==> src/rtl/video_mem_ctrl.sv <==
// Double-buffered 1-bit cell bitmap for the VGA pixel stage.
// Writes and clears touch the back bank; a swap copies it to the front bank at vertical blank.
module video_mem_ctrl #(
  parameter int unsigned GRID_CELLS = 100,
  parameter int unsigned ADDR_W     = 7
) (
  input  logic                  clk_25m,
  input  logic                  rst_n,
  input  logic                  wr_valid,
  output logic                  wr_ready,
  input  logic [ADDR_W-1:0]     wr_addr,
  input  logic                  wr_data,
  input  logic                  clr_req,
  input  logic                  swap_req,
  input  logic                  frame_start,
  output logic [GRID_CELLS-1:0] video_memory,
  output logic                  busy,
  output logic [7:0]            frame_cnt,
  output logic                  addr_err
);

  localparam int unsigned SLICE_W     = 10;
  localparam int unsigned NUM_SLICES  = (GRID_CELLS + SLICE_W - 1) / SLICE_W;
  localparam int unsigned SLICE_CNT_W = (NUM_SLICES > 1) ? $clog2(NUM_SLICES) : 1;
  localparam int unsigned IDX_W       = (GRID_CELLS > 1) ? $clog2(GRID_CELLS) : 1;
  localparam logic [SLICE_CNT_W-1:0] LAST_SLICE = SLICE_CNT_W'(NUM_SLICES - 1);

  typedef enum logic [1:0] {
    IDLE      = 2'd0,
    CLEAR     = 2'd1,
    SWAP_WAIT = 2'd2
  } state_t;

  state_t                 state;
  state_t                 state_nxt;
  logic [GRID_CELLS-1:0]  back;
  logic [GRID_CELLS-1:0]  back_nxt;
  logic [SLICE_CNT_W-1:0] slice_cnt;
  logic [SLICE_CNT_W-1:0] slice_cnt_nxt;
  logic                   do_write;
  logic                   do_clear;
  logic                   do_swap;
  logic                   addr_ok;

  assign addr_ok = (32'(wr_addr) < GRID_CELLS);

  // State register
  always_ff @(posedge clk_25m or negedge rst_n) begin
    if (!rst_n) begin
      state <= IDLE;
    end else begin
      state <= state_nxt;
    end
  end

  // Next-state logic; only one IDLE request wins, the rest are dropped
  always_comb begin
    state_nxt = state;
    case (state)
      IDLE: begin
        if (clr_req) begin
          state_nxt = CLEAR;
        end else if (swap_req) begin
          state_nxt = SWAP_WAIT;
        end
      end
      CLEAR: begin
        if (slice_cnt == LAST_SLICE) begin
          state_nxt = IDLE;
        end
      end
      SWAP_WAIT: begin
        if (frame_start) begin
          state_nxt = IDLE;
        end
      end
      default: state_nxt = IDLE;
    endcase
  end

  // Datapath controls decoded from the current state
  always_comb begin
    do_write = 1'b0;
    do_clear = 1'b0;
    do_swap  = 1'b0;
    case (state)
      IDLE:      do_write = wr_valid && !clr_req && !swap_req;
      CLEAR:     do_clear = 1'b1;
      SWAP_WAIT: do_swap  = frame_start;
      default: begin
        do_write = 1'b0;
      end
    endcase
  end

  // Back-bank update: single-cell write or one 10-bit clear slice
  always_comb begin
    back_nxt      = back;
    slice_cnt_nxt = slice_cnt;
    if (do_write && addr_ok) begin
      back_nxt[IDX_W'(wr_addr)] = wr_data;
    end
    if (do_clear) begin
      for (int unsigned i = 0; i < GRID_CELLS; i++) begin
        if (SLICE_CNT_W'(i / SLICE_W) == slice_cnt) begin
          back_nxt[IDX_W'(i)] = 1'b0;
        end
      end
      slice_cnt_nxt = (slice_cnt == LAST_SLICE) ? '0 : slice_cnt + SLICE_CNT_W'(1);
    end
  end

  // Banks, counters and registered status outputs
  always_ff @(posedge clk_25m or negedge rst_n) begin
    if (!rst_n) begin
      back         <= '0;
      video_memory <= '0;
      slice_cnt    <= '0;
      frame_cnt    <= 8'd0;
      addr_err     <= 1'b0;
      busy         <= 1'b0;
      wr_ready     <= 1'b1;
    end else begin
      back      <= back_nxt;
      slice_cnt <= slice_cnt_nxt;
      busy      <= (state_nxt != IDLE);
      wr_ready  <= (state_nxt == IDLE);
      if (do_write && !addr_ok) begin
        addr_err <= 1'b1;
      end
      if (do_swap) begin
        video_memory <= back;
        frame_cnt    <= frame_cnt + 8'd1;
      end
    end
  end

endmodule

==> config.mk <==
export PLATFORM = ihp-sg13g2
export DESIGN_NAME = video_mem_ctrl
export DESIGN_NICKNAME = d
export VERILOG_FILES = /design/src/rtl/video_mem_ctrl.sv
export SDC_FILE = /design/constraint.sdc
export NUM_CORES = 1
export LEC_CHECK = 0
export BUFFER_PORTS_ARGS = -buffer_cell sg13g2_buf_1
export CORE_MARGIN = 20
export CORE_UTILIZATION = 62
export DETAILED_ROUTE_END_ITERATION = 8
export PLACE_DENSITY_LB_ADDON = 0.08
export SLEW_MARGIN = 20
export SYNTH_ARGS = -nofsm -noshare
export SYNTH_HDL_FRONTEND = slang
export SYNTH_SLANG_ARGS = --single-unit
export TNS_END_PERCENT = 50
==> constraint.sdc <==
create_clock -name clk_25m -period 2.4 [get_ports clk_25m]
set_input_delay 0.36 -clock clk_25m [delete_from_list [all_inputs] [get_ports clk_25m]]
set_output_delay 0.36 -clock clk_25m [all_outputs]
set_load 0.05 [all_outputs]
==> metrics.txt, run 1 <==
Worst EP required=2.57 ns; Final Hold Fails=0; Final min period=1.64 ns; Yosys cell types=28; outcome=completed; max capacitance violation total=0; Clock power frac=0.337; GRT Resource Usage Total=0.0949; placed cell areas=18700 sq um; H-tree levels=2; hold slack final=0.283 ns; Syn Nets=813; Peak VDD IR=6.47 mV; switch share=0.170; Finish-stage setup viols=0; starting density of the core=0.645; first-pass detailed-route iteration total=4; Layout area overhead=14.5%; max-fanout violation count=0; Post-CTS Setup Inserts=0; hold crit path type=register to register; Synth warnings=1; Synth Cell Area=17600 sq um; hold endpoint=addr_err$_DFFE_PN0P_; Die X=209 um; register area share after synthesis=0.603; internal power=7090 uW; Initial DRC Count=252; Vias/cell=6.25; Fin Setup TNS=0 ns; cell area after layout=20200 sq um; crit path launch type=register; Core Area=27300 sq um; DIE HEIGHT=209 um; fmax=610 MHz; Row Count=43; cell count after synthesis=799; Sw Pwr=1450 uW; Slew Viols, Final=0; Nets=1009; power per standard cell area=423 nW/um^2; DR WL/cell=30.9 um; CTS tree=built; total vias in the final route=6222; drt total wl=30.8 mm; Rel. slew slack=0.787; sequential share of power=0.593; Worst EP arrival=1.81 ns; first-pass GRT wire length=47.9 mm; I/O Pins=125; DP HPWL=23.9 mm; initial antenna violation count=0; RSZ-0062 raised after global routing=false; commonest non-fill, non-tap cell in the layout=dfrbpq_1; Syn Area/Cell=22.0 sq um; total die area=43500 sq um; clk_skew=0.00660 ns; CTS resizes=0; combinational power share=0.070; tap cells=0; hold_sp=addr_err$_DFFE_PN0P_; reg-to-reg startpoint=state[0]$_DFF_PN0_; crit end category=register; Worst R2R End=back[15]$_DFF_PN0_; Placer Congestion=0.528; Synth Flop Type=dfrbpq_1; Root Buffer=buf_8; CTS max path bufs=3; port buffer count=124; CTS buffer count=33; Tightest Pin Transition=0.534 ns; number of global-route vias before repair=6818; Leak=0.589 uW; Post-DRT Antenna Nets=0; Diodes inserted=0; total congestion overflow=0; fraction of layout cells with a size suffix above 1=0.0422; clk sinks=217; CTS clk-pin slew, worst paths=0.03 ns; fin crit share=0.683; largest net degree at the start of global routing=9; #FFs+latches synth=217; worst skew pair latency=0.30 ns; worst r2r path cells=7; most frequent cells in the layout=dfrbpq_1, buf_1, mux2_1; WHS Path Cells=1; hold_buf cts=0; Setup Crit Path Kind=register to register; DRC=0; crit-path max FO=8; r2r setup slk=0.76 ns
-- critical path, cell delays in order, from the launching register on --
cell	delay (ns)
dfrbpq_1	0.22
nor2b_1	0.16
buf_1	0.19
buf_1	0.16
nand3_1	0.27
and2_1	0.21
buf_1	0.15
mux2_1	0.16
-- per-stage QoR --
stage               total power (uW)   util  setup slack, ns  cells
floorplan                       5490      -             1.04    799
global placement                5660  0.686            0.669    960
detailed placement              5700  0.686            0.593    960
CTS                             8560  0.739            0.755    995
global route                    8730  0.739            0.576    995
finish                          8540  0.739            0.762    995
-- synthesized netlist by cell type, types with 5 or more instances --
library cell	number	area [sq um]
and2_1	100	907
buf_1	51	370
dfrbpq_1	217	10600
inv_1	6	32.7
mux2_1	200	3630
nand2_1	95	689
nand2b_1	8	72.6
nand3_1	19	172
nor2_1	32	232
nor2b_1	19	172
nor3_1	8	72.6
xnor2_1	5	72.6
xor2_1	5	72.6
-- power groups by stage --
stage	combinational, uW	clock (uW)	sequential, uW
after floorplan	357	0	5140
after global placement	565	0	5100
after detailed placement	593	0	5100
after CTS	596	2900	5060
after global routing	656	3010	5070
final	598	2880	5060
-- routing by layer --
metal / track usage / up-vias / routed length (um)
Metal1: - / 3258 / -
Metal2: 0.238 / 2869 / 16400
Metal3: 0.151 / 95 / 13900
Metal4: 0 / 0 / 561
Metal5: 0 / - / 0
-- layout make-up --
cell class | instances | area (sq um)
multi-input cells | 519 | 6460
flip-flops and latches | 217 | 10600
inverters | 6 | 32.7
repair buffers | 218 | 1600
fillers | 1096 | 7140
clock inverters | 1 | 5.44
clock buffers | 34 | 1430
-- worst max-delay path by stage --
stage	start	endpoint	slack, ns	depth (start not counted)
after global routing	state[0]$_DFF_PN0_	back[15]$_DFF_PN0_	0.58	7
after floorplan	clr_req	back[72]$_DFF_PN0_	1.04	6
final	state[0]$_DFF_PN0_	back[15]$_DFF_PN0_	0.76	7
after CTS	state[0]$_DFF_PN0_	back[15]$_DFF_PN0_	0.76	7
after global placement	clr_req	back[20]$_DFF_PN0_	0.67	7
after detailed placement	clr_req	back[19]$_DFF_PN0_	0.59	7
-- kinds of logic after synthesis --
family          count (synthesis)  share of synthesized area
mux                           200                      0.206
buf+inv                        63                     0.0296
compound gates                  7                    0.00422
flops                         217                      0.603
xor+xnor                       10                    0.00824
simple gates                  302                      0.149
-- flip-flops by register name (all words and copies together) (netlist names) --
signal,cells
wr_ready,1
state,2
frame_cnt,8
video_memory,100
addr_err,1
busy,1
slice_cnt,4
back,100
Power figures use the tool's default switching activity.
==> run 2: changes to the inputs <==
- ABC_AREA: not set -> 1
- CORE_UTILIZATION: 62 -> 52
- clock period: 2.4 -> 1.36 ns (I/O delays scaled with it)
==> metrics.txt, run 2 <==
#FFs+latches synth=217 (unchanged); Die X=227 um (+8.7%); Vias/cell=5.78 (-7.6%); leading area contributor after synthesis=dfrbpq_1; tap cells=0 (unchanged); worst skew pair latency=0.30 ns (about the same); combinational power share=0.196 (+0.126); clk sinks=217 (unchanged); Tightest Pin Transition=0.264 ns (-0.270 ns); Peak VDD IR=12.0 mV (+86%); DIE HEIGHT=227 um (+8.7%); GRT busiest layer=Metal2; I/O Pins=125 (unchanged); Top Registers=back: 100 flops, video_memory: 100 flops, frame_cnt: 8 flops; Syn Area/Cell=16.4 sq um (-26%); crit path launch type=register; RSZ-0062 raised after global routing=true; Worst EP required=1.53 ns (-1.04 ns); Diodes inserted=0 (unchanged); XOR/XNOR share of the synthesized area=0.00641 (-0.00183); placed insts=1325 (+38%); port buffer count=124 (unchanged); sequential share of power=0.543 (-0.050); Clock power frac=0.262 (-0.075); Synth Flop Type=dfrbpq_1; post-synthesis mux area share=0.0391 (-0.167); switch share=0.258 (+0.0878); first-pass detailed-route iteration total=4 (unchanged); hold crit path type=input port to register; internal power=14600 uW (+110%); Metal4 Usage GRT=0.00103 (+0.00103); max-fanout violation count=0 (unchanged); Sw Pwr=5050 uW (+250%); CTS tree=built; total die area=51400 sq um (+18%); Fin Setup TNS=0 ns (unchanged); complex-gate fraction of the synthesized area=0.0561 (+0.0519); Yosys cell types=25 (-11%); GRT Resource Usage Total=0.0883 (-0.00666); Final min period=1.26 ns (-0.377 ns); Final Hold Fails=0 (unchanged); Layout area overhead=18.9%; DR WL/cell=25.1 um (-19%); Root Buffer=buf_8; number of global-route vias before repair=7984 (+17%); cell area after layout=21500 sq um (+6.7%); CTS buffer count=33 (unchanged); commonest cells in the netlist=dfrbpq_1, nor2_1, nand2_1, a21oi_1, inv_1; Setup Crit Path Kind=register to register; CTS max path bufs=3 (unchanged); most frequent cells in the layout=buf_1, dfrbpq_1, nor2_1; Slew Viols, Final=0 (unchanged); Placer Congestion=0.511 (-3.2%); cell count after synthesis=1103 (+38%); Synth top area share=0.587 (-0.0166); most frequent cell after synthesis=dfrbpq_1; Nets=1374 (+36%); drt total wl=34.2 mm (+11%); DP HPWL=26.7 mm (+12%); fin crit share=0.928 (+0.245); largest net degree at the start of global routing=9 (unchanged); fraction of layout cells with a size suffix above 1=0.0846 (+0.0423); Synth Cell Area=18100 sq um (+2.8%); starting density of the core=0.536 (-0.109); crit end category=register; Rel. slew slack=0.895 (+0.108); commonest non-fill, non-tap cell in the layout=buf_1; clk_skew=0.0118 ns (+0.00519 ns); Post-DRT Antenna Nets=0 (unchanged); Syn Nets=1117 (+37%); H-tree levels=2 (unchanged); synth top area cells=dfrbpq_1, nor2_1, nand2_1; routing usage on Metal3=0.145 (-0.00575); placed cell areas=20100 sq um (+7.2%); fmax=793 MHz (+30%); final non-filler cell total=1360 (+37%); register area share after synthesis=0.587 (-0.0166); Simple-Gate Fraction of Synth Area=0.246 (+0.0974); worst r2r path cells=10 (+3); max capacitance violation total=0 (unchanged); total vias in the final route=7860 (+26%); outcome=completed; first-pass GRT wire length=53.4 mm (+12%); largest family of logic cells by synthesized area=simple AND/OR/NAND/NOR gates; GR Metal2 Demand/Resource=0.214 (-0.0237); Initial DRC Count=316 (+25%); Worst EP arrival=1.43 ns (-0.38 ns); initial antenna violation count=0 (unchanged); CTS clk-pin slew, worst paths=0.03 ns (about the same); total congestion overflow=0 (unchanged); Row Count=48 (+12%); DRC=0 (unchanged); WHS Path Cells=3 (+2); Leak=0.891 uW (+51%); Finish-stage setup viols=0 (unchanged); crit-path max FO=8 (unchanged); Post-CTS Setup Inserts=0 (unchanged); Core Area=33800 sq um (+24%); power per standard cell area=911 nW/um^2 (+120%); Synth warnings=1 (unchanged)
==> run 2: cell count changes after synthesis, sizes merged, moves of 20 or more <==
cell / delta
nor3: +45
mux2: -161
nand2: +77
buf: +20
a21oi: +97
nor2: +149
nand4: +24
nor2b: +31
inv: +92
and2: -95
nand3: +45
==> run 2: what timing repair did <==
action,CTS,global route
resized for setup,0,3
hold buffers,0,0
endpoints found under the setup margin,0,33
==> run 2: metal layers <==
metal / wire length, um / vias up / part of all wire
Metal2: 17600 / 3508 / 0.51
Metal3: 15700 / 112 / 0.46
Metal5: 0 / - / 0
Metal4: 902 / 0 / 0.026
Metal1: - / 4240 / -
==> run 2: power by group through the flow <==
| stage | clock (uW) | sequential (uW) | combinational (uW) |
|---|---|---|---|
| after floorplan | 0 | 12300 | 1100 |
| after global placement | 0 | 10700 | 3860 |
| after detailed placement | 0 | 10700 | 3870 |
| after CTS | 5180 | 10700 | 3900 |
| after global routing | 5410 | 10700 | 4190 |
| final | 5130 | 10600 | 3840 |
==> run 2: area by class of cell <==
class	count	area, sq um
repair buffers	299	2620
inverters	98	535
fillers	1731	12300
clock inverters	1	5.44
clock buffers	34	1430
multi-input cells	711	6310
flip-flops and latches	217	10600
==> run 2: critical path, stage by stage, from the launching register on <==
cell	delay [ns]
dfrbpq_1	0.20
nor2_2	0.08
nand3_1	0.09
buf_4	0.10
nor3_2	0.09
buf_2	0.14
buf_2	0.13
nand3_1	0.10
nand2_1	0.05
nand2_1	0.06
nor2_1	0.07
==> run 2: through the flow <==
step | hold WS [ns] | util | total power (uW) | setup WS, ns
3_3_place_gp | 0.268 | 0.594 | 14600 | -0.00416
4_1_cts | 0.113 | 0.637 | 19700 | 0.0461
5_1_grt | 0.119 | 0.637 | 20300 | -0.0285
2_1_floorplan | 0.264 | - | 13400 | 0.253
3_5_place_dp | 0.270 | 0.594 | 14600 | -0.0523
6_report | 0.131 | 0.637 | 19600 | 0.0985
==> run 2: worst paths after layout <==
path / startpoint / endpoint / slack, ns
hold / removal: swap_req / state[1]$_DFF_PN0_ / 0.13
min in group asynchronous: rst_n / video_memory[80]$_DFFE_PN0P_ / 0.27
max in group asynchronous: rst_n / video_memory[46]$_DFFE_PN0P_ / 0.66
setup reg to reg: state[0]$_DFF_PN0_ / back[41]$_DFF_PN0_ / 0.1
hold reg to reg: frame_cnt[7]$_DFFE_PN0P_ / frame_cnt[7]$_DFFE_PN0P_ / 0.27
setup / recovery: state[0]$_DFF_PN0_ / back[41]$_DFF_PN0_ / 0.1
==> run 2: logic make-up after synthesis <==
family,after synthesis
and+or+nand+nor,553
DFF,217
AOI/OAI and AO/OA,111
xor gates and xnor gates,8
buffers and inverters,175
muxes,39
==> run 3: changes to the inputs <==
- CORE_UTILIZATION: 52 -> 62
- clock period: 1.36 -> 1.5 ns (I/O delays scaled with it)
==> metrics.txt, run 3 (synthesis results as in run 2) <==
total die area=44500 sq um (-13%); clk sinks=217 (unchanged); starting density of the core=0.639 (+0.103); DIE HEIGHT=211 um (-6.9%); Leak=0.586 uW (-34%); Die X=211 um (-6.9%); cell breakdown of the critical path=nor2_2 -> nand3_1 -> buf_1 -> nor2_2 -> buf_1 -> buf_2 -> nand4_1 -> nand2_1 -> nor2b_1; internal power=13200 uW (-9.6%); total congestion overflow=0 (unchanged); CTS clk-pin slew, worst paths=0.03 ns (about the same); Post-DRT Antenna Nets=0 (unchanged); Vias/cell=5.89 (+1.9%); commonest non-fill, non-tap cell in the layout=buf_1; first-pass GRT wire length=53.1 mm (-0.66%); hold_buf cts=0 (unchanged); Top Registers=back: 100 flops, video_memory: 100 flops, frame_cnt: 8 flops; most frequent cells in the layout=buf_1, dfrbpq_1, nor2_1; Slew Viols, Final=0 (unchanged); CP Buf/Inv Count=3 (unchanged); CTS tree=built; largest stage delay on the critical path=0.20 ns (about the same); Tightest Pin Transition=0.261 ns (-0.00325 ns); Placer Congestion=0.512 (about the same); Row Count=44 (-8.3%); Final Hold Fails=0 (unchanged); port buffer count=124 (unchanged); CTS resizes=0 (unchanged); switch share=0.256 (-0.00150); RSZ-0062 raised after global routing=false; Setup Crit Path Kind=register to register; Diodes inserted=0 (unchanged); Crit-path slowest cell=dfrbpq_1; I/O Pins=125 (unchanged); number of global-route vias before repair=8018 (+0.43%); Crit path max-delay family=simple AND/OR/NAND/NOR gates; Root Buffer=buf_8; CTS max path bufs=3 (unchanged); Finish-stage setup viols=0 (unchanged); hold crit path type=input port to register; tap cells=0 (unchanged); max capacitance violation total=0 (unchanged); Core Area=28300 sq um (-16%); max-fanout violation count=0 (unchanged); DR WL/cell=24.8 um (-1.3%); Initial DRC Count=414 (+31%); power per standard cell area=835 nW/um^2 (-8.3%); drt total wl=33.6 mm (-1.8%); Layout area overhead=17.0%; total vias in the final route=7970 (+1.4%); first-pass detailed-route iteration total=5 (+1); Sw Pwr=4530 uW (-10%); DP HPWL=26.2 mm (-1.7%); Worst EP arrival=1.53 ns (+0.10 ns); Clock power frac=0.260 (-0.002); fill cell count=1199 (-31%); DRC=0 (unchanged); worst skew pair latency=0.30 ns (about the same); crit end category=register; fmax=734 MHz (-7.4%); Peak VDD IR=12.6 mV (+4.7%); initial antenna violation count=0 (unchanged); crit-path max FO=8 (unchanged); Nets=1367 (-0.51%); combinational power share=0.195 (about the same); Fin Setup TNS=0 ns (unchanged); H-tree levels=2 (unchanged); Post-CTS Setup Inserts=0 (unchanged); outcome=completed; Worst EP required=1.67 ns (+0.14 ns); GRT Resource Usage Total=0.100 (+0.0117); r2r setup slk=0.14 ns (+0.04 ns); hold slack final=0.143 ns (+0.0120 ns); Rel. slew slack=0.896 (+0.00130); sequential share of power=0.546 (+0.003); CTS buffer count=33 (unchanged); clk_skew=0.00819 ns (-0.00360 ns); fin crit share=0.908 (-0.0196); largest net degree at the start of global routing=9 (unchanged); Final min period=1.36 ns (+0.100 ns); Pwr Total=17700 uW (-9.8%); crit path launch type=register; fraction of layout cells with a size suffix above 1=0.0569 (-0.0276)
-- run 3: changes by cell type in the layout (fill, tap and decap cells not counted), sizes merged --
cell | previous run | this run
buf | 333 | 326
-- run 3: layout make-up --
type	count	area [sq um]	area share
multi-input cells	711	6290	0.297
clock inverters	1	5.44	0.000257
inverters	98	535	0.0253
clock buffers	34	1430	0.0677
flip-flops and latches	217	10600	0.502
repair buffers	292	2290	0.108
-- run 3: tightest hold or removal path, stage by stage --
cell and delay [ns]:
buf_1 0.05, inv_1 0.05, o21ai_1 0.08
-- run 3: stage by stage --
stage | utilization | cell area (sq um) | setup slack [ns] | instances
2_1_floorplan | - | 18100 | 0.372 | 1103
3_3_place_gp | 0.697 | 19700 | 0.0832 | 1317
3_5_place_dp | 0.697 | 19700 | 0.0386 | 1318
4_1_cts | 0.748 | 21200 | 0.131 | 1353
5_1_grt | 0.748 | 21200 | 0.0152 | 1353
6_report | 0.748 | 21200 | 0.138 | 1353
-- run 3: path summary, 6_finish.rpt --
| kind | startpoint | endpoint | cells after the start |
|---|---|---|---|
| max reg2reg | state[0]$_DFF_PN0_ | back[2]$_DFF_PN0_ | 9 |
| max in group asynchronous | rst_n | back[81]$_DFF_PN0_ | 5 |
| min | clr_req | state[0]$_DFF_PN0_ | 3 |
| max | state[0]$_DFF_PN0_ | back[2]$_DFF_PN0_ | 9 |
| min reg2reg | frame_cnt[7]$_DFFE_PN0P_ | frame_cnt[7]$_DFFE_PN0P_ | 1 |
| min in group asynchronous | rst_n | video_memory[75]$_DFFE_PN0P_ | 2 |
-- run 3: per-layer routing --
layer   share of wire  vias to the layer above  global-route usage  routed length, um
Metal1              -                     4229                   -                  -
Metal2           0.53                     3568               0.252              17600
Metal3           0.44                      173               0.157              14900
Metal4          0.032                        0             0.00188               1080
Metal5              0                        -                   0                  0
-- run 3: power groups by stage --
stage                     Combinational, uW  Clock [uW]  Sequential [uW]
final                                  3440        4590             9660
after global routing                   3740        4830             9740
after CTS                              3510        4630             9670
after detailed placement               3470           0             9730
after global placement                 3430           0             9700
after floorplan                         995           0            11100
